The PDK used here is ASAP7 with modified .lib files: the timing, capacitance and power values were changed, while the .lef, .gds and wire RC files are unchanged. All results below are for the modified .lib, and differ from what the original PDK gives.

===== src/rtl/round_robin_arbiter.sv =====
// Registered N-way arbiter, fixed or round-robin priority, sticky grant with optional max hold.
// Latency: request to grant 1 cycle; owner switches back-to-back with no idle cycle.
// Backpressure: none; requests are levels and the grant is held while the owner keeps requesting.
module round_robin_arbiter #(
  parameter int width       = 4,
  parameter int index_width = 2,
  parameter int mode        = 1,
  parameter int max_hold    = 0,
  parameter int hold_width  = 8
) (
  input  logic                   clk,
  input  logic                   rst,
  input  logic [width-1:0]       i_request,
  output logic [width-1:0]       o_grant,
  output logic                   o_valid,
  output logic [index_width-1:0] o_index
);

  localparam logic [0:0] IDLE    = 1'b0;
  localparam logic [0:0] GRANTED = 1'b1;

  localparam logic [hold_width-1:0] hold_lim = hold_width'(max_hold);
  localparam logic [hold_width-1:0] hold_one = hold_width'(1);
  localparam logic [width-1:0]      bit_zero = width'(1);

  logic [0:0]             state_q, state_d;
  logic [width-1:0]       grant_q, grant_d;
  logic [index_width-1:0] index_q, index_d;
  logic [index_width-1:0] ptr_q, ptr_d;
  logic [hold_width-1:0]  hold_q, hold_d;

  logic                   owner_req;
  logic                   hold_expired;
  logic [width-1:0]       cand;
  logic                   hi_found, lo_found;
  logic [index_width-1:0] hi_idx, lo_idx;
  logic                   win_vld;
  logic [index_width-1:0] win_idx;
  logic [width-1:0]       win_onehot;
  logic [index_width-1:0] win_next_ptr;

  // Owner status and the candidate vector; an expired owner is masked so others get a turn
  always_comb begin
    owner_req    = (state_q == GRANTED) && ((i_request & grant_q) != '0);
    hold_expired = (max_hold != 0) && (hold_q >= hold_lim);
    cand         = (owner_req && hold_expired) ? (i_request & ~grant_q) : i_request;
  end

  // Winner select: lowest set bit at or above the pointer, falling back to lowest overall
  always_comb begin
    hi_found = 1'b0;
    hi_idx   = '0;
    lo_found = 1'b0;
    lo_idx   = '0;
    for (int i = width - 1; i >= 0; i--) begin
      if (cand[i]) begin
        lo_found = 1'b1;
        lo_idx   = index_width'(i);
        if (i >= int'(ptr_q)) begin
          hi_found = 1'b1;
          hi_idx   = index_width'(i);
        end
      end
    end
    win_vld      = lo_found;
    win_idx      = ((mode != 0) && hi_found) ? hi_idx : lo_idx;
    win_onehot   = bit_zero << win_idx;
    // Fixed priority never rotates, so its pointer is pinned at zero
    if (mode == 0) begin
      win_next_ptr = '0;
    end else if (win_idx == index_width'(width - 1)) begin
      win_next_ptr = '0;
    end else begin
      win_next_ptr = win_idx + 1'b1;
    end
  end

  // Next-state decision: hold, retain after expiry, switch, or drop to idle
  always_comb begin
    state_d = state_q;
    grant_d = grant_q;
    index_d = index_q;
    ptr_d   = ptr_q;
    hold_d  = hold_q;
    if (owner_req && !hold_expired) begin
      if (hold_q != '1) begin
        hold_d = hold_q + hold_one;
      end
    end else if (win_vld) begin
      // New grant, whether from idle, owner drop, or expiry with a competitor waiting
      state_d = GRANTED;
      grant_d = win_onehot;
      index_d = win_idx;
      ptr_d   = win_next_ptr;
      hold_d  = hold_one;
    end else if (owner_req) begin
      // Expired but nobody else wants the resource: owner keeps it, window restarts
      hold_d = hold_one;
    end else begin
      state_d = IDLE;
      grant_d = '0;
      index_d = '0;
      hold_d  = '0;
    end
  end

  // State registers; synchronous reset overrides everything
  always_ff @(posedge clk) begin
    if (rst) begin
      state_q <= IDLE;
      grant_q <= '0;
      index_q <= '0;
      ptr_q   <= '0;
      hold_q  <= '0;
    end else begin
      state_q <= state_d;
      grant_q <= grant_d;
      index_q <= index_d;
      ptr_q   <= ptr_d;
      hold_q  <= hold_d;
    end
  end

  assign o_grant = grant_q;
  assign o_index = index_q;
  assign o_valid = (state_q == GRANTED);

endmodule

===== config.mk =====
export PLATFORM = asap7
export DESIGN_NAME = round_robin_arbiter
export DESIGN_NICKNAME = d
export VERILOG_FILES = /design/src/rtl/round_robin_arbiter.sv
export SDC_FILE = /design/constraint.sdc
export NUM_CORES = 1
export LEC_CHECK = 0
export BC_NLDM_LIB_FILES = /design/modified/asap7sc7p5t_AO_RVT_FF_nldm_211120.lib /design/modified/asap7sc7p5t_INVBUF_RVT_FF_nldm_220122.lib /design/modified/asap7sc7p5t_OA_RVT_FF_nldm_211120.lib /design/modified/asap7sc7p5t_SIMPLE_RVT_FF_nldm_211120.lib /design/modified/asap7sc7p5t_SEQ_RVT_FF_nldm_220123.lib
export BUFFER_PORTS_ARGS = -buffer_cell BUFx2_ASAP7_75t_R
export CORE_ASPECT_RATIO = 0.9
export CORE_UTILIZATION = 25
export CORNER = BC
export CTS_BUF_LIST = BUFx8_ASAP7_75t_R
export DETAILED_ROUTE_END_ITERATION = 16
export GPL_TIMING_DRIVEN = 0
export PLACE_DENSITY_LB_ADDON = 0.3
export SLEW_MARGIN = 40
export SYNTH_ARGS = -nofsm -noshare
export SYNTH_HDL_FRONTEND = slang
export SYNTH_SLANG_ARGS = --single-unit

===== constraint.sdc =====
# times in ps, capacitances in fF
create_clock -name clk -period 170 [get_ports clk]
set_input_delay 42.5 -clock clk [delete_from_list [all_inputs] [get_ports clk]]
set_output_delay 42.5 -clock clk [all_outputs]
set_load 0.5 [all_outputs]

===== asap7_excerpts/config.mk =====
# From asap7/config.mk (excerpt)
# A value set with ?= is a default, which the design's own settings replace.
export DONT_USE_CELLS          = *x1p*_ASAP7* *xp*_ASAP7*
export DONT_USE_CELLS          += SDF* ICG*
export MIN_ROUTING_LAYER       ?= M2
export MIN_CLK_ROUTING_LAYER   ?= M4
export MAX_ROUTING_LAYER       ?= M7

===== asap7_excerpts/tech.lef =====
# From asap7/lef/asap7_tech_1x_201209.lef (excerpt)
LAYER M1
  TYPE ROUTING ;
  DIRECTION VERTICAL ;
  PITCH 0.036 ;
  WIDTH 0.018 ;
END M1
LAYER M2
  TYPE ROUTING ;
  DIRECTION HORIZONTAL ;
  WIDTH 0.018 ;
  PITCH 0.045 0.036 ;
END M2
LAYER M3
  TYPE ROUTING ;
  DIRECTION VERTICAL ;
  PITCH 0.036 ;
  WIDTH 0.018 ;
END M3
LAYER M4
  TYPE ROUTING ;
  DIRECTION HORIZONTAL ;
  PITCH 0.048 ;
  WIDTH 0.024 ;
END M4
LAYER M5
  TYPE ROUTING ;
  DIRECTION VERTICAL ;
  PITCH 0.048 ;
  WIDTH 0.024 ;
END M5
LAYER M6
  TYPE ROUTING ;
  DIRECTION HORIZONTAL ;
  PITCH 0.064 ;
  WIDTH 0.032 ;
END M6
LAYER M7
  TYPE ROUTING ;
  DIRECTION VERTICAL ;
  PITCH 0.064 ;
  WIDTH 0.032 ;
  TYPE ROUTING ;
  DIRECTION VERTICAL ;
END M7
# From asap7/lef/asap7sc7p5t_28_R_1x_220121a.lef (excerpt)
SITE asap7sc7p5t
  CLASS CORE ;
  SIZE 0.054 BY 0.270 ;
END asap7sc7p5t

===== asap7_excerpts/setRC.tcl =====
# From asap7/setRC.tcl (excerpt)
# kohm/um and fF/um, for estimates until the routed wires are extracted.
set_layer_rc -layer M2 -resistance 4.62311E-02 -capacitance 1.84542E-01
set_layer_rc -layer M3 -resistance 3.63251E-02 -capacitance 1.53955E-01
set_layer_rc -layer M4 -resistance 2.03083E-02 -capacitance 1.89434E-01
set_layer_rc -layer M5 -resistance 1.93005E-02 -capacitance 1.71593E-01
set_layer_rc -layer M6 -resistance 1.18619E-02 -capacitance 1.76146E-01
set_layer_rc -layer M7 -resistance 1.25311E-02 -capacitance 1.47030E-01
set_wire_rc -signal -resistance 3.23151E-02 -capacitance 1.73323E-01
set_wire_rc -clock -resistance 5.13971E-02 -capacitance 1.44549E-01

===== asap7_excerpts/modified/cells.lib =====
/* Modified .lib (not the original ASAP7 values) */
/* Excerpt of the modified library that the flow read. It holds, for a selection of cell families,
   the type with the most total area after synthesis (run 1). It also covers part of the worst setup
   path after layout (run 1). Delay tables are given for some arcs of that path, cut to the rows and
   columns near its slews and loads. Where several tables fit an arc's edges, the slowest sets its
   delay; tables that set no delay on this path are left out. The other tables are samples, cut to
   their first index points. All files have the units and conditions of the first. Everything else
   is left out. */
/* /design/modified/asap7sc7p5t_AO_RVT_FF_nldm_211120.lib (modified) */
library (asap7sc7p5t_AO_RVT_FF_nldm_211120) {
  delay_model : table_lookup;
  capacitive_load_unit (1,ff);
  leakage_power_unit : "1pW";
  time_unit : "1ps";
  voltage_unit : "1V";
  input_threshold_pct_fall : 50;
  input_threshold_pct_rise : 50;
  nom_voltage : 0.77;
  output_threshold_pct_fall : 50;
  output_threshold_pct_rise : 50;
  slew_lower_threshold_pct_fall : 10;
  slew_lower_threshold_pct_rise : 10;
  slew_upper_threshold_pct_fall : 90;
  slew_upper_threshold_pct_rise : 90;
  lu_table_template (delay_template_7x7_x1) {
    variable_1 : input_net_transition;
    variable_2 : total_output_net_capacitance;
  }
  cell (AO21x1_ASAP7_75t_R) {
    area : 0.08748;
    leakage_power () {
      value : 88.5763;
    }
    pin (Y) {
      direction : output;
      function : "(A1 * A2) + (B)";
      timing () {
        related_pin : "A1";
        timing_sense : positive_unate;
        timing_type : combinational;
        cell_rise (delay_template_7x7_x1) {
          index_1 ("5, 10");
          index_2 ("0.72, 1.44");
          values ( \
            "8.24469, 9.76565", \
            "8.83174, 10.3552" \
          );
        }
      }
    }
    pin (A1) {
      direction : input;
      capacitance : 0.409205;
    }
    pin (A2) {
      direction : input;
      capacitance : 0.418554;
    }
    pin (B) {
      direction : input;
      capacitance : 0.418746;
    }
  }
}
/* /design/modified/asap7sc7p5t_INVBUF_RVT_FF_nldm_220122.lib (modified) */
library (asap7sc7p5t_INVBUF_RVT_FF_nldm_211120) {
  lu_table_template (delay_template_7x7_x1) {
    variable_1 : input_net_transition;
    variable_2 : total_output_net_capacitance;
  }
  cell (BUFx6f_ASAP7_75t_R) {
    area : 0.1458;
    leakage_power () {
      value : 362.693;
    }
    pin (Y) {
      direction : output;
      function : "A";
      timing () {
        related_pin : "A";
        timing_sense : positive_unate;
        timing_type : combinational;
        cell_rise (delay_template_7x7_x1) {
          index_1 ("5, 10");
          index_2 ("2.88, 5.76, 11.52");
          values ( \
            "8.60829, 9.91629, 12.1782", \
            "9.8215, 11.1229, 13.3651" \
          );
        }
      }
    }
    pin (A) {
      direction : input;
      capacitance : 0.959875;
    }
  }
  cell (INVx1_ASAP7_75t_R) {
    area : 0.04374;
    leakage_power () {
      value : 24.136;
    }
    pin (Y) {
      direction : output;
      function : "!A";
      timing () {
        related_pin : "A";
        timing_sense : negative_unate;
        timing_type : combinational;
        cell_rise (delay_template_7x7_x1) {
          index_1 ("5, 10, 20");
          index_2 ("0.72, 1.44, 2.88");
          values ( \
            "3.60364, 4.97388, 7.65702", \
            "4.62915, 6.14069, 8.81174", \
            "6.08044, 8.08822, 11.252" \
          );
        }
      }
    }
    pin (A) {
      direction : input;
      capacitance : 0.656367;
    }
  }
}
/* /design/modified/asap7sc7p5t_OA_RVT_FF_nldm_211120.lib (modified) */
library (asap7sc7p5t_OA_RVT_FF_nldm_211120) {
  lu_table_template (delay_template_7x7_x1) {
    variable_1 : input_net_transition;
    variable_2 : total_output_net_capacitance;
  }
  power_lut_template (power_template_7x7_x1) {
    variable_1 : input_transition_time;
    variable_2 : total_output_net_capacitance;
  }
  cell (OA211x2_ASAP7_75t_R) {
    area : 0.11664;
    pin (Y) {
      direction : output;
      function : "(A1 * B * C) + (A2 * B * C)";
      timing () {
        related_pin : "A2";
        timing_sense : positive_unate;
        timing_type : combinational;
        cell_rise (delay_template_7x7_x1) {
          index_1 ("10, 20");
          index_2 ("1.44, 2.88");
          values ( \
            "13.4756, 15.3924", \
            "15.3734, 17.2771" \
          );
        }
      }
      timing () {
        related_pin : "B";
        timing_sense : positive_unate;
        timing_type : combinational;
        when : "(A1 * !A2 * C)";
        cell_rise (delay_template_7x7_x1) {
          index_1 ("5, 10, 20");
          index_2 ("1.44, 2.88");
          values ( \
            "13.3902, 15.3155", \
            "14.0731, 15.9979", \
            "15.5037, 17.4288" \
          );
        }
      }
    }
    pin (A1) {
      direction : input;
      capacitance : 0.541166;
    }
    pin (A2) {
      direction : input;
      capacitance : 0.570419;
    }
    pin (B) {
      direction : input;
      capacitance : 0.437017;
    }
    pin (C) {
      direction : input;
      capacitance : 0.447261;
    }
  }
  cell (OA21x2_ASAP7_75t_R) {
    area : 0.10206;
    leakage_power () {
      value : 119.577;
    }
    pin (Y) {
      direction : output;
      function : "(A1 * B) + (A2 * B)";
      internal_power () {
        related_pin : "B";
        when : "(!A1 * A2)";
        rise_power (power_template_7x7_x1) {
          index_1 ("5, 10");
          index_2 ("1.44, 2.88");
          values ( \
            "0.245421, 0.256779", \
            "0.238752, 0.249356" \
          );
        }
      }
    }
    pin (A1) {
      direction : input;
      capacitance : 0.618357;
    }
    pin (A2) {
      direction : input;
      capacitance : 0.64849;
    }
    pin (B) {
      direction : input;
      capacitance : 0.636321;
    }
  }
  cell (OA22x2_ASAP7_75t_R) {
    area : 0.1458;
    pin (Y) {
      direction : output;
      function : "(A1 * B1) + (A1 * B2) + (A2 * B1) + (A2 * B2)";
      timing () {
        related_pin : "B2";
        timing_sense : positive_unate;
        timing_type : combinational;
        when : "(A1 * !A2 * !B1)";
        cell_rise (delay_template_7x7_x1) {
          index_1 ("5, 10");
          index_2 ("2.88, 5.76");
          values ( \
            "12.6809, 15.6199", \
            "13.3126, 16.2379" \
          );
        }
      }
    }
    pin (A1) {
      direction : input;
      capacitance : 0.610814;
    }
    pin (A2) {
      direction : input;
      capacitance : 0.649591;
    }
    pin (B1) {
      direction : input;
      capacitance : 0.563203;
    }
    pin (B2) {
      direction : input;
      capacitance : 0.618206;
    }
  }
}
/* /design/modified/asap7sc7p5t_SIMPLE_RVT_FF_nldm_211120.lib (modified) */
library (asap7sc7p5t_SIMPLE_RVT_FF_nldm_250407) {
  lu_table_template (delay_template_7x7) {
    variable_1 : input_net_transition;
    variable_2 : total_output_net_capacitance;
  }
  power_lut_template (power_template_7x7) {
    variable_1 : input_transition_time;
    variable_2 : total_output_net_capacitance;
  }
  cell (AND2x2_ASAP7_75t_R) {
    area : 0.08748;
    cell_leakage_power : 93.2173;
    leakage_power () {
      value : 93.2173;
    }
    pin (Y) {
      direction : output;
      function : "(A * B)";
      timing () {
        related_pin : "A";
        timing_sense : positive_unate;
        timing_type : combinational;
        cell_rise (delay_template_7x7) {
          index_1 ("5, 10");
          index_2 ("1.44, 2.88");
          values ( \
            "12.4608, 14.5945", \
            "13.2926, 15.4242" \
          );
        }
      }
    }
    pin (A) {
      direction : input;
      capacitance : 0.424145;
    }
    pin (B) {
      direction : input;
      capacitance : 0.432758;
    }
  }
  cell (NAND2x1_ASAP7_75t_R) {
    area : 0.08748;
    cell_leakage_power : 78.1344;
    leakage_power () {
      value : 78.1344;
    }
    pin (Y) {
      direction : output;
      function : "(!A) + (!B)";
      timing () {
        related_pin : "A";
        timing_sense : negative_unate;
        timing_type : combinational;
        cell_rise (delay_template_7x7) {
          index_1 ("10, 20, 40, 80");
          index_2 ("0.72, 1.44");
          values ( \
            "9.95762, 12.0927", \
            "13.032, 15.5724", \
            "17.4821, 20.747", \
            "23.9847, 28.2672" \
          );
        }
      }
    }
    pin (A) {
      direction : input;
      capacitance : 0.873974;
    }
    pin (B) {
      direction : input;
      capacitance : 0.875246;
    }
  }
  cell (NOR2x1_ASAP7_75t_R) {
    area : 0.08748;
    cell_leakage_power : 52.2951;
    leakage_power () {
      value : 52.2951;
    }
    pin (Y) {
      direction : output;
      function : "(!A * !B)";
      timing () {
        related_pin : "A";
        timing_sense : negative_unate;
        timing_type : combinational;
        cell_rise (delay_template_7x7) {
          index_1 ("5, 10, 20");
          index_2 ("0.72, 1.44");
          values ( \
            "6.38392, 8.16131", \
            "7.53061, 9.36473", \
            "9.00791, 11.1947" \
          );
        }
      }
      internal_power () {
        related_pin : "B";
        rise_power (power_template_7x7) {
          index_1 ("5, 10, 20");
          index_2 ("0.72, 1.44");
          values ( \
            "1.03152, 1.05535", \
            "1.00501, 1.02478", \
            "1.00033, 1.01036" \
          );
        }
      }
    }
    pin (A) {
      direction : input;
      capacitance : 0.91513;
    }
    pin (B) {
      direction : input;
      capacitance : 0.92752;
    }
  }
  cell (OR4x2_ASAP7_75t_R) {
    area : 0.11664;
    cell_leakage_power : 150.326;
    leakage_power () {
      value : 150.326;
    }
    pin (Y) {
      direction : output;
      function : "(A) + (B) + (C) + (D)";
      timing () {
        related_pin : "A";
        timing_sense : positive_unate;
        timing_type : combinational;
        cell_rise (delay_template_7x7) {
          index_1 ("5, 10, 20");
          index_2 ("1.44, 2.88");
          values ( \
            "10.4707, 12.4798", \
            "11.8754, 13.8839", \
            "14.1322, 16.1666" \
          );
        }
      }
    }
    pin (A) {
      direction : input;
      capacitance : 0.630675;
    }
    pin (B) {
      direction : input;
      capacitance : 0.589411;
    }
    pin (C) {
      direction : input;
      capacitance : 0.587216;
    }
    pin (D) {
      direction : input;
      capacitance : 0.604526;
    }
  }
  cell (XNOR2x1_ASAP7_75t_R) {
    area : 0.17496;
    cell_leakage_power : 100.277;
    leakage_power () {
      value : 100.277;
    }
    pin (Y) {
      direction : output;
      function : "(A * B) + (!A * !B)";
      timing () {
        related_pin : "B";
        timing_sense : positive_unate;
        timing_type : combinational;
        when : "A";
        cell_rise (delay_template_7x7) {
          index_1 ("10, 20, 40");
          index_2 ("0.72, 1.44");
          values ( \
            "13.1128, 14.3526", \
            "14.5938, 15.8467", \
            "16.7869, 18.0638" \
          );
        }
      }
    }
    pin (A) {
      direction : input;
      capacitance : 1.52991;
    }
    pin (B) {
      direction : input;
      capacitance : 1.54631;
    }
  }
}
/* /design/modified/asap7sc7p5t_SEQ_RVT_FF_nldm_220123.lib (modified) */
library (asap7sc7p5t_SEQ_RVT_FF_nldm_220123) {
  lu_table_template (delay_template_7x7) {
    variable_1 : input_net_transition;
    variable_2 : total_output_net_capacitance;
  }
  power_lut_template (passive_power_template_7x1) {
    variable_1 : input_transition_time;
  }
  cell (DFFHQNx1_ASAP7_75t_R) {
    area : 0.2916;
    leakage_power () {
      value : 144.67;
    }
    pin (QN) {
      direction : output;
      function : "IQN";
      timing () {
        related_pin : "CLK";
        timing_sense : non_unate;
        timing_type : rising_edge;
        cell_fall (delay_template_7x7) {
          index_1 ("5, 10");
          index_2 ("2.88, 5.76");
          values ( \
            "45.3064, 54.9638", \
            "46.9736, 56.6299" \
          );
        }
      }
    }
    pin (CLK) {
      direction : input;
      capacitance : 0.51157;
      internal_power () {
        when : "(!D * !QN)";
        fall_power (passive_power_template_7x1) {
          index_1 ("5, 10");
          values ( \
            "1.146, 1.13675" \
          );
        }
      }
    }
    pin (D) {
      direction : input;
      capacitance : 0.608923;
    }
    ff (IQN,IQNN) {
      clocked_on : "CLK";
      next_state : "!D";
    }
  }
}

(results with the modified .lib)
Cells and area after synthesis (run 1), for the excerpt's cell types
cells by type
  cell             count  area of all instances (um^2)
  DFFHQNx1         9      2.624
  OA21x2           7      0.714
  NOR2x1           6      0.525
  OA211x2          3      0.350
  INVx1            7      0.306
  BUFx6f           2      0.292
  AND2x2           3      0.262
  AO21x1           3      0.262
  NAND2x1          3      0.262
  XNOR2x1          1      0.175
  OA22x2           1      0.146
  OR4x2            1      0.117
  other types (9)  15     1.633
  all cells        61     7.669

Cell delays on the worst setup path of the routed design (run 1)
Extracted parasitics: loads include the wires, and delays are computed at the effective capacitance, not at the whole load.

launch
  kind = flip-flop to flip-flop
  clock arrival at the launching flip-flop = 23.6 ps

arc by arc
  cell      arc        transitions   input wire delay (ps)  input slew (ps)  load capacitance (fF)  arc delay (ps)  arrival at the output (ps)
  DFFHQNx1  CLK -> QN  rise -> fall  0.0                    6.2              3.40                   47.4            71.0
  NAND2x1   A -> Y     fall -> rise  0.2                    30.3             0.52                   14.5            85.6
  OA211x2   B -> Y     rise -> rise  0.0                    14.5             1.97                   15.4            101.1
  OA22x2    B2 -> Y    rise -> rise  0.1                    7.9              3.64                   13.5            114.7
  XNOR2x1   B -> Y     rise -> rise  0.7                    10.7             0.68                   13.1            128.5
  OA211x2   A2 -> Y    rise -> rise  0.1                    10.4             0.71                   12.6            141.2

at the end point
  data arrival time = 141.2 ps
  required time = 183.3 ps
  path slack = 42.1 ps

(results with the modified .lib)
==> results of run 1 <==
[power by group]
group          internal, mW  switching [mW]
logic                0.0886          0.0485
clock network         0.143          0.0295
registers             0.168          0.0125
total                 0.400          0.0906
[cells in the final DEF, fill, tap and decap left out]
master / instances
OA22x2: 1
DFFHQNx1: 9
OAI21x1: 2
INVx1: 8
AOI211x1: 1
BUFx8: 3
NOR2x1: 6
BUFx2: 11
AO22x2: 1
AO21x1: 3
OR4x2: 1
AND2x2: 3
BUFx6f: 2
XNOR2x1: 1
INVx2: 4
OAI22x1: 1
AO22x1: 1
OA21x2: 7
NAND2x1: 3
AND4x1: 1
OA211x2: 3
AOI221x1: 1
AND3x1: 3
[layout make-up]
cell class | count | area, µm²
buffer | 2 | 0.292
timing repair buffer | 11 | 0.802
tap | 38 | 1.11
inverter | 11 | 0.539
clock buffer | 3 | 0.525
sequential | 9 | 2.62
fill | 139 | 19.5
clock inverter | 1 | 0.0437
multi-input combinational | 39 | 4.21
[sequential cells by signal, indices dropped and copies added (netlist names)]
register	cells
o_valid	1
ptr_q	2
o_index	2
o_grant	4
[per-stage QoR]
step                      worst slack, ps  utilization [%]
after global placement               34.4             32.3
final                                42.1             34.2
after floorplan                      43.3                -
after detailed placement             35.0             32.3
after CTS                            41.9             34.2
after global routing                 39.0             34.2
[worst min path at each step]
| stage | start | slack, ps | cells past startpoint | endpoint |
|---|---|---|---|---|
| after global routing | rst | 20 | 2 | ptr_q[0] |
| after detailed placement | rst | 45 | 2 | ptr_q[0] |
| after floorplan | rst | 35 | 1 | ptr_q[0] |
| final | rst | 20 | 2 | ptr_q[0] |
| after global placement | rst | 45 | 2 | ptr_q[0] |
| after CTS | rst | 19 | 2 | ptr_q[0] |
[worst max-delay path, stage by stage (launching register included)]
cell and delay [ps]:
DFFHQNx1 47, NAND2x1 15, OA211x2 15, OA22x2 14
XNOR2x1 13, OA211x2 13
[synthesized netlist by cell type (all sizes together)]
library cell  number  share of area [%]
AND2               3                3.4
AND3               3                3.4
AND4               1                1.3
AO21               3                3.4
AO22               2                3.6
AOI211             1                2.3
AOI221             1                2.7
BUF                2                3.8
DFFHQN             9                 34
INV               11                7.0
NAND2              3                3.4
NOR2               6                6.8
OA21               7                9.3
OA211              3                4.6
OA22               1                1.9
OAI21              2                3.0
OAI22              1                1.9
OR4                1                1.5
XNOR2              1                2.3
[cells by family (layout without fill, tap and decap cells)]
logic type | after synthesis | in the layout
and+or+nand+nor | 17 | 17
DFF | 9 | 9
buffers and inverters | 13 | 28
xor gates and xnor gates | 1 | 1
AOI/OAI and AO/OA | 21 | 21
[per-layer routing]
| metal | part of all wire [%] | wire length, µm |
|---|---|---|
| M6 | 0 | 0 |
| M2 | 49 | 70 |
| M4 | 8.5 | 12 |
| M3 | 38 | 54 |
| M5 | 2.8 | 4 |
| M7 | 0 | 0 |
==> impl_metrics.ini, run 1 <==
[placed_design]
dpl.hpwl_um = 110
globalplace.congestion = 0.458
place_area_um2 = 9.58
dp.cells = 110
port_buffers = 11

[sta]
hold_ws_ps = 19.7
fin_skew_ps = 0.542
rsz0062_at_grt = no
finalSetupTns_ps = 0
setup_viol = 0
max_freq_mhz = 7820
slew_headroom_pct = 90.0
hold_violations = 0
drv_slew = 0
fin_crit_sh_pct = 75.3
finalWorstPathRequiredPeriod_ps = 128
tightest_slew_ps = 32.1

[power_and_ir_drop]
ir_worst_vdd_v = 0.0197
cellPowerDensity_nw_per_um2 = 48300
power_mw = 0.490
power.leakage_nw = 6.24

[clock_network]
clk_pin_slew_ps = 6
htree_levels = 1
cts_resized = 0
cts_sinks = 9
hold_buffers = 0
tritoncts.num_buffers = 3
clock_path_buffers = 2
cts_tree = done
postCtsSetupBuffers = 0
clkLatencyLatePin_ps = 24
cts-root-buf = BUFx8

[global_route]
grt_pass1_vias = 521
grt_util_m3_pct = 5.74
grt_max_degree = 11
grt_pass1_wl_um = 235
m2_usage_pct = 7.97
grt-busiest-layer = M2
grt_usage_pct = 3.55
grt_use_m4_pct = 2.55
overflow = 0

[floorplanning]
rows = 19
die_y_um = 7.25
core_um2 = 29.6
start_util_pct = 25.9
io_pins = 13
die-area_um2 = 56.9
die_w_um = 7.84

[worst_setup_path]
rr_startpoint = ptr_q[0]
rr_endpoint = ptr_q[1]
startpoint = ptr_q[0]
rrSetupSlack_ps = 42
cp-start-kind = flop
end_kind = flop
crit_end = ptr_q[1]
worstPathRequired_ps = 183
critical_path.max_fanout = 5
arrival_ps = 141
path_class = flop to flop
r2r_cells = 5

[finish]
nets = 83
num_antenna_cells = 0
post_route_cells_drive_above_1_share_pct = 47.4
fin_area_um2 = 10.1
area_delta_synth_final_pct = 32.3
fin_cells = 114

[detailed_routing]
routed_via_density = 4.96
num_vias = 565
postRouteAntennaNets = 0
drc = 0
wire_per_inst_um = 1.25
first_pass_iters = 2
wl_um = 142
drt-initial-drc-count = 16

[synthesis]
yosysSeqAreaShare_pct = 34.2
synthCells = 61
synth_simple_gate_area_share_pct = 20.0
syn_nets = 67
synth_compound_area_share_pct = 32.7
synth-xor-area-share_pct = 2.28
synth_area_um2 = 7.67
ys_warn_count = 1
syn_area_per_cell_um2 = 0.126
synth_cell_type_count = 21
ys_ff_latch = 9
yosys.area_share.adder_pct = 0
synth_comb_area_leader = compound AO/OA/AOI/OAI gates

[outcome]
outcome = complete, no violations

[job]
cap_violations = 0

[worst_hold_path]
min-delay-path-class = primary input to flop
Power figures use the tool's default switching activity.
==> run 2: changes to the inputs <==
- clock period: 170 -> 116 ps (I/O delays scaled with it)
(results with the modified .lib)
==> run 2 against run 1 <==
The flow now finishes with violations (negative setup slack). Clock-buffer cell count unchanged. Sequential cell count unchanged. Clock power increased by 46%. Critical path depth increased by 1.
==> impl_metrics.ini, run 2 (synthesis results as in run 1) <==
[outcome]
outcome = finished, violations left
violations = negative setup slack

[global_route]
grt-busiest-layer = M2
overflow = 0
grt_usage_pct = 3.81
grt_util_m3_pct = 7.02
m2_usage_pct = 8.20
grt_pass1_vias = 652
grt_pass1_wl_um = 267
grt_use_m4_pct = 2.55
grt_max_degree = 9

[finish]
nets = 94
area_delta_synth_final_pct = 46.6
post_route_cells_drive_above_1_share_pct = 56.3
largest_reg_flops = 4
mostFrequentLayoutCells = BUFx2, BUFx3, DFFHQNx1
fin_cells = 125
fin_area_um2 = 11.2
num_antenna_cells = 0

[detailed_routing]
drt-initial-drc-count = 23
drc = 0
wl_um = 151
num_vias = 620
routed_via_density = 4.96
first_pass_iters = 2
postRouteAntennaNets = 0
wire_per_inst_um = 1.21

[floorplanning]
die-area_um2 = 56.9
start_util_pct = 25.9
rows = 19
die_y_um = 7.25
core_um2 = 29.6
io_pins = 13
die_w_um = 7.84

[clock_network]
clock_path_buffers = 2
tritoncts.num_buffers = 3
clkLatencyLatePin_ps = 24
cts_sinks = 9
cts_tree = done
htree_levels = 1
clk_pin_slew_ps = 6
hold_buffers = 0
cts-root-buf = BUFx8

[placed_design]
port_buffers = 11
dpl.hpwl_um = 109
globalplace.congestion = 0.457
pre_cts_slack_ps = -13.1
dp.cells = 110
place_area_um2 = 9.65

[worst_setup_path]
worstPathRequired_ps = 135
rrSetupSlack_ps = -5
end_kind = flop
arrival_ps = 139
cp-start-kind = flop
critical_path.max_fanout = 5
cpMostUsedCell = OA211x2
max_stage_delay_ps = 36
path_class = flop to flop
crit_chain = BUFx3, NAND2x1, OA211x2, OA22x2, XNOR2x1, OA211x2
critPathSlowestCell = DFFHQNx1

[worst_hold_path]
min-delay-path-class = primary input to flop

[sta]
setup_viol = 7
tightest_slew_ps = 27.9
finalWorstPathRequiredPeriod_ps = 121
finalSetupTns_ps = -22.1
fin_skew_ps = 0.368
drv_slew = 0
fin_crit_sh_pct = 104
rsz0062_at_grt = yes
max_freq_mhz = 8290
hold_ws_ps = 6.02
fin_ws_ps = -4.61
slew_headroom_pct = 91.3
hold_violations = 0

[power_and_ir_drop]
cellPowerDensity_nw_per_um2 = 70600
power.leakage_nw = 8.16
ir_worst_vdd_v = 0.0304

[job]
cap_violations = 0
==> run 2: where the power goes <==
| part | switching [mW] | internal, mW | total (mW) |
|---|---|---|---|
| sequential | 0.0122 | 0.246 | 0.258 |
| combinational | 0.0869 | 0.195 | 0.282 |
| clock | 0.0432 | 0.210 | 0.253 |
==> run 2: worst paths after layout <==
| kind | startpoint | endpoint | depth (start not counted) |
|---|---|---|---|
| worst max register to register | ptr_q[0] | ptr_q[1] | 6 |
| worst max-delay path | ptr_q[0] | ptr_q[1] | 6 |
| worst min-delay path | rst | ptr_q[0] | 2 |
| worst min register to register | o_index[0] | o_index[0] | 2 |
==> run 2: per-layer routing <==
metal / routed length (µm) / share of wire, % / vias up
M3: 70 / 46 / 27
M4: 14 / 9.3 / 10
M1: - / - / 257
M5: 5 / 3.3 / 0
M2: 61 / 40 / 326
M6: 0 / 0 / 0
M7: 0 / 0 / -
==> run 2: worst max-delay path: cells and delay by family (launching register included) <==
family	cells	cell delay, ps
xor gates and xnor gates	1	12
DFF	1	36
and+or+nand+nor	1	6
AOI/OAI and AO/OA	3	48
buffers and inverters	1	12
==> run 2: layout make-up <==
type	count	area, µm²
clock inverter	1	0.0437
timing repair buffer	22	1.76
fill	148	18.4
inverter	11	0.539
multi-input combinational	39	4.34
tap	38	1.11
buffer	2	0.292
clock buffer	3	0.525
sequential	9	2.62
==> run 2: repair_timing <==
item,in CTS,in global routing
setup buffers,11,0
resized for setup,0,1
setup endpoints to repair,8,8
pin swaps,2,4
==> run 2: through the flow <==
step | total power [mW] | util (%)
after global placement | 0.474 | 32.6
after detailed placement | 0.474 | 32.6
after CTS | 0.792 | 37.7
after global routing | 0.812 | 37.9
final | 0.793 | 37.9
after floorplan | 0.431 | -
==> run 3: changes to the inputs <==
- CTS_BUF_LIST: BUFx8_ASAP7_75t_R -> BUFx2_ASAP7_75t_R BUFx4_ASAP7_75t_R BUFx8_ASAP7_75t_R
- SETUP_SLACK_MARGIN: default -> 50.0
(results with the modified .lib)
==> run 3 against run 2 <==
The flow still finishes with violations (negative setup slack). Highest routed layer unchanged. Cell count rose by 2.4%. Sequential cell count did not move. Sequential share of layout area fell by 0.79 points. Largest cell class unchanged. Via count fell by 0.97%. Clock skew rose by 0.92 ps. Largest power group unchanged. Critical path type unchanged.
==> impl_metrics.ini, run 3 (synthesis results as in run 1) <==
[outcome]
violations = negative setup slack
outcome = finished, violations left

[sta]
setup_viol = 7
finalWorstPathRequiredPeriod_ps = 122
finalSetupTns_ps = -27.3
fin_ws_ps = -5.84
slew_headroom_pct = 91.0
fin_crit_sh_pct = 105
max_freq_mhz = 8210
hold_ws_ps = 8.32
hold_violations = 0
drv_slew = 0
fin_skew_ps = 1.29
rsz0062_at_grt = yes
tightest_slew_ps = 28.9

[worst_hold_path]
min-delay-path-class = primary input to flop

[finish]
mostFrequentLayoutCells = BUFx3, DFFHQNx1, INVx1, OA21x2, NOR2x1
largest_reg_flops = 4
fin_cells = 128
num_antenna_cells = 0
final_common_cell = BUFx3
area_delta_synth_final_pct = 51.7
num-fill-cells = 148
nets = 97
post_route_cells_drive_above_1_share_pct = 57.8
fin_area_um2 = 11.6

[global_route]
m2_usage_pct = 7.58
grt_util_m3_pct = 6.55
grt_pass1_vias = 618
grt_usage_pct = 3.48
grt_pass1_wl_um = 250
grt_use_m4_pct = 2.55
grt-busiest-layer = M2
overflow = 0
grt_max_degree = 9

[clock_network]
hold_buffers = 0
clkLatencyLatePin_ps = 21
tritoncts.num_buffers = 3
htree_levels = 1
clock_path_buffers = 2
cts_tree = done
clk_pin_slew_ps = 9
cts_sinks = 9
cts-root-buf = BUFx2

[floorplanning]
start_util_pct = 25.9
die_w_um = 7.84
core_um2 = 29.6
rows = 19
die-area_um2 = 56.9
io_pins = 13
die_y_um = 7.25

[detailed_routing]
num_vias = 614
wl_um = 144
first_pass_iters = 2
drt-initial-drc-count = 19
drc = 0
routed_via_density = 4.80
postRouteAntennaNets = 0
wire_per_inst_um = 1.13

[placed_design]
port_buffers = 11
dp.cells = 110
globalplace.congestion = 0.461
dpl.hpwl_um = 109
place_area_um2 = 9.77

[worst_setup_path]
end_kind = flop
critical_path.max_fanout = 4
cp-start-kind = flop
arrival_ps = 134
worstPathRequired_ps = 129
path_class = flop to flop

[job]
cap_violations = 0

[power_and_ir_drop]
cellPowerDensity_nw_per_um2 = 59800
ir_worst_vdd_v = 0.0232
power.leakage_nw = 9.10
-- run 3: power by group --
| part | internal, mW | switching [mW] | leakage [nW] | total [mW] |
|---|---|---|---|---|
| registers | 0.244 | 0.0153 | 1.39 | 0.259 |
| clock network | 0.0979 | 0.0384 | 0.287 | 0.136 |
| logic | 0.218 | 0.0828 | 7.43 | 0.300 |
-- run 3: worst paths after layout --
| kind | start | end | slack, ps | depth (start not counted) |
|---|---|---|---|---|
| setup / recovery | ptr_q[0] | ptr_q[1] | -6 | 5 |
| hold / removal | rst | ptr_q[0] | 8 | 2 |
| setup reg to reg | ptr_q[0] | ptr_q[1] | -6 | 5 |
| hold reg to reg | o_index[1] | o_index[1] | 54 | 3 |
-- run 3: what timing repair did --
action / 4_1_cts / 5_1_grt
pin swaps: 8 / 7
setup endpoints to repair: 16 / 16
gates cloned: 0 / 0
setup buffers: 13 / 1
gates resized for setup: 13 / 1
endpoints found under the hold margin: 0 / 0
-- run 3: area by class of cell --
| class | count | area [µm²] | area share [%] |
|---|---|---|---|
| multi-input cells | 39 | 4.29 | 36.8 |
| repair buffers | 25 | 2.35 | 20.2 |
| flip-flops and latches | 9 | 2.62 | 22.6 |
| plain buffers | 2 | 0.408 | 3.51 |
| clock buffers | 4 | 0.321 | 2.76 |
| well taps | 38 | 1.11 | 9.52 |
| inverters | 11 | 0.539 | 4.64 |
-- run 3: worst max-delay path, cell delays in order, from the launching register on --
cell	delay (ps)
DFFHQNx1	47
NAND2x1	11
OA211x2	15
OA22x2	14
XNOR2x1	13
OA211x2	13
-- run 3: through the flow --
stage | setup slack [ps] | util, % | total power [mW]
after floorplan | -7.32 | - | 0.433
after global placement | -12.2 | 33.0 | 0.477
after detailed placement | -13.0 | 33.0 | 0.477
after CTS | -5.26 | 38.9 | 0.693
after global routing | -8.54 | 39.3 | 0.713
final | -5.84 | 39.3 | 0.696
-- run 3: metal layers --
metal / part of all wire [%] / wire (µm) / vias to the layer above
M5: 1.4 / 2 / 0
M4: 9.7 / 14 / 7
M7: 0 / 0 / -
M3: 44 / 64 / 26
M2: 43 / 62 / 318
M6: 0 / 0 / 0
M1: - / - / 263
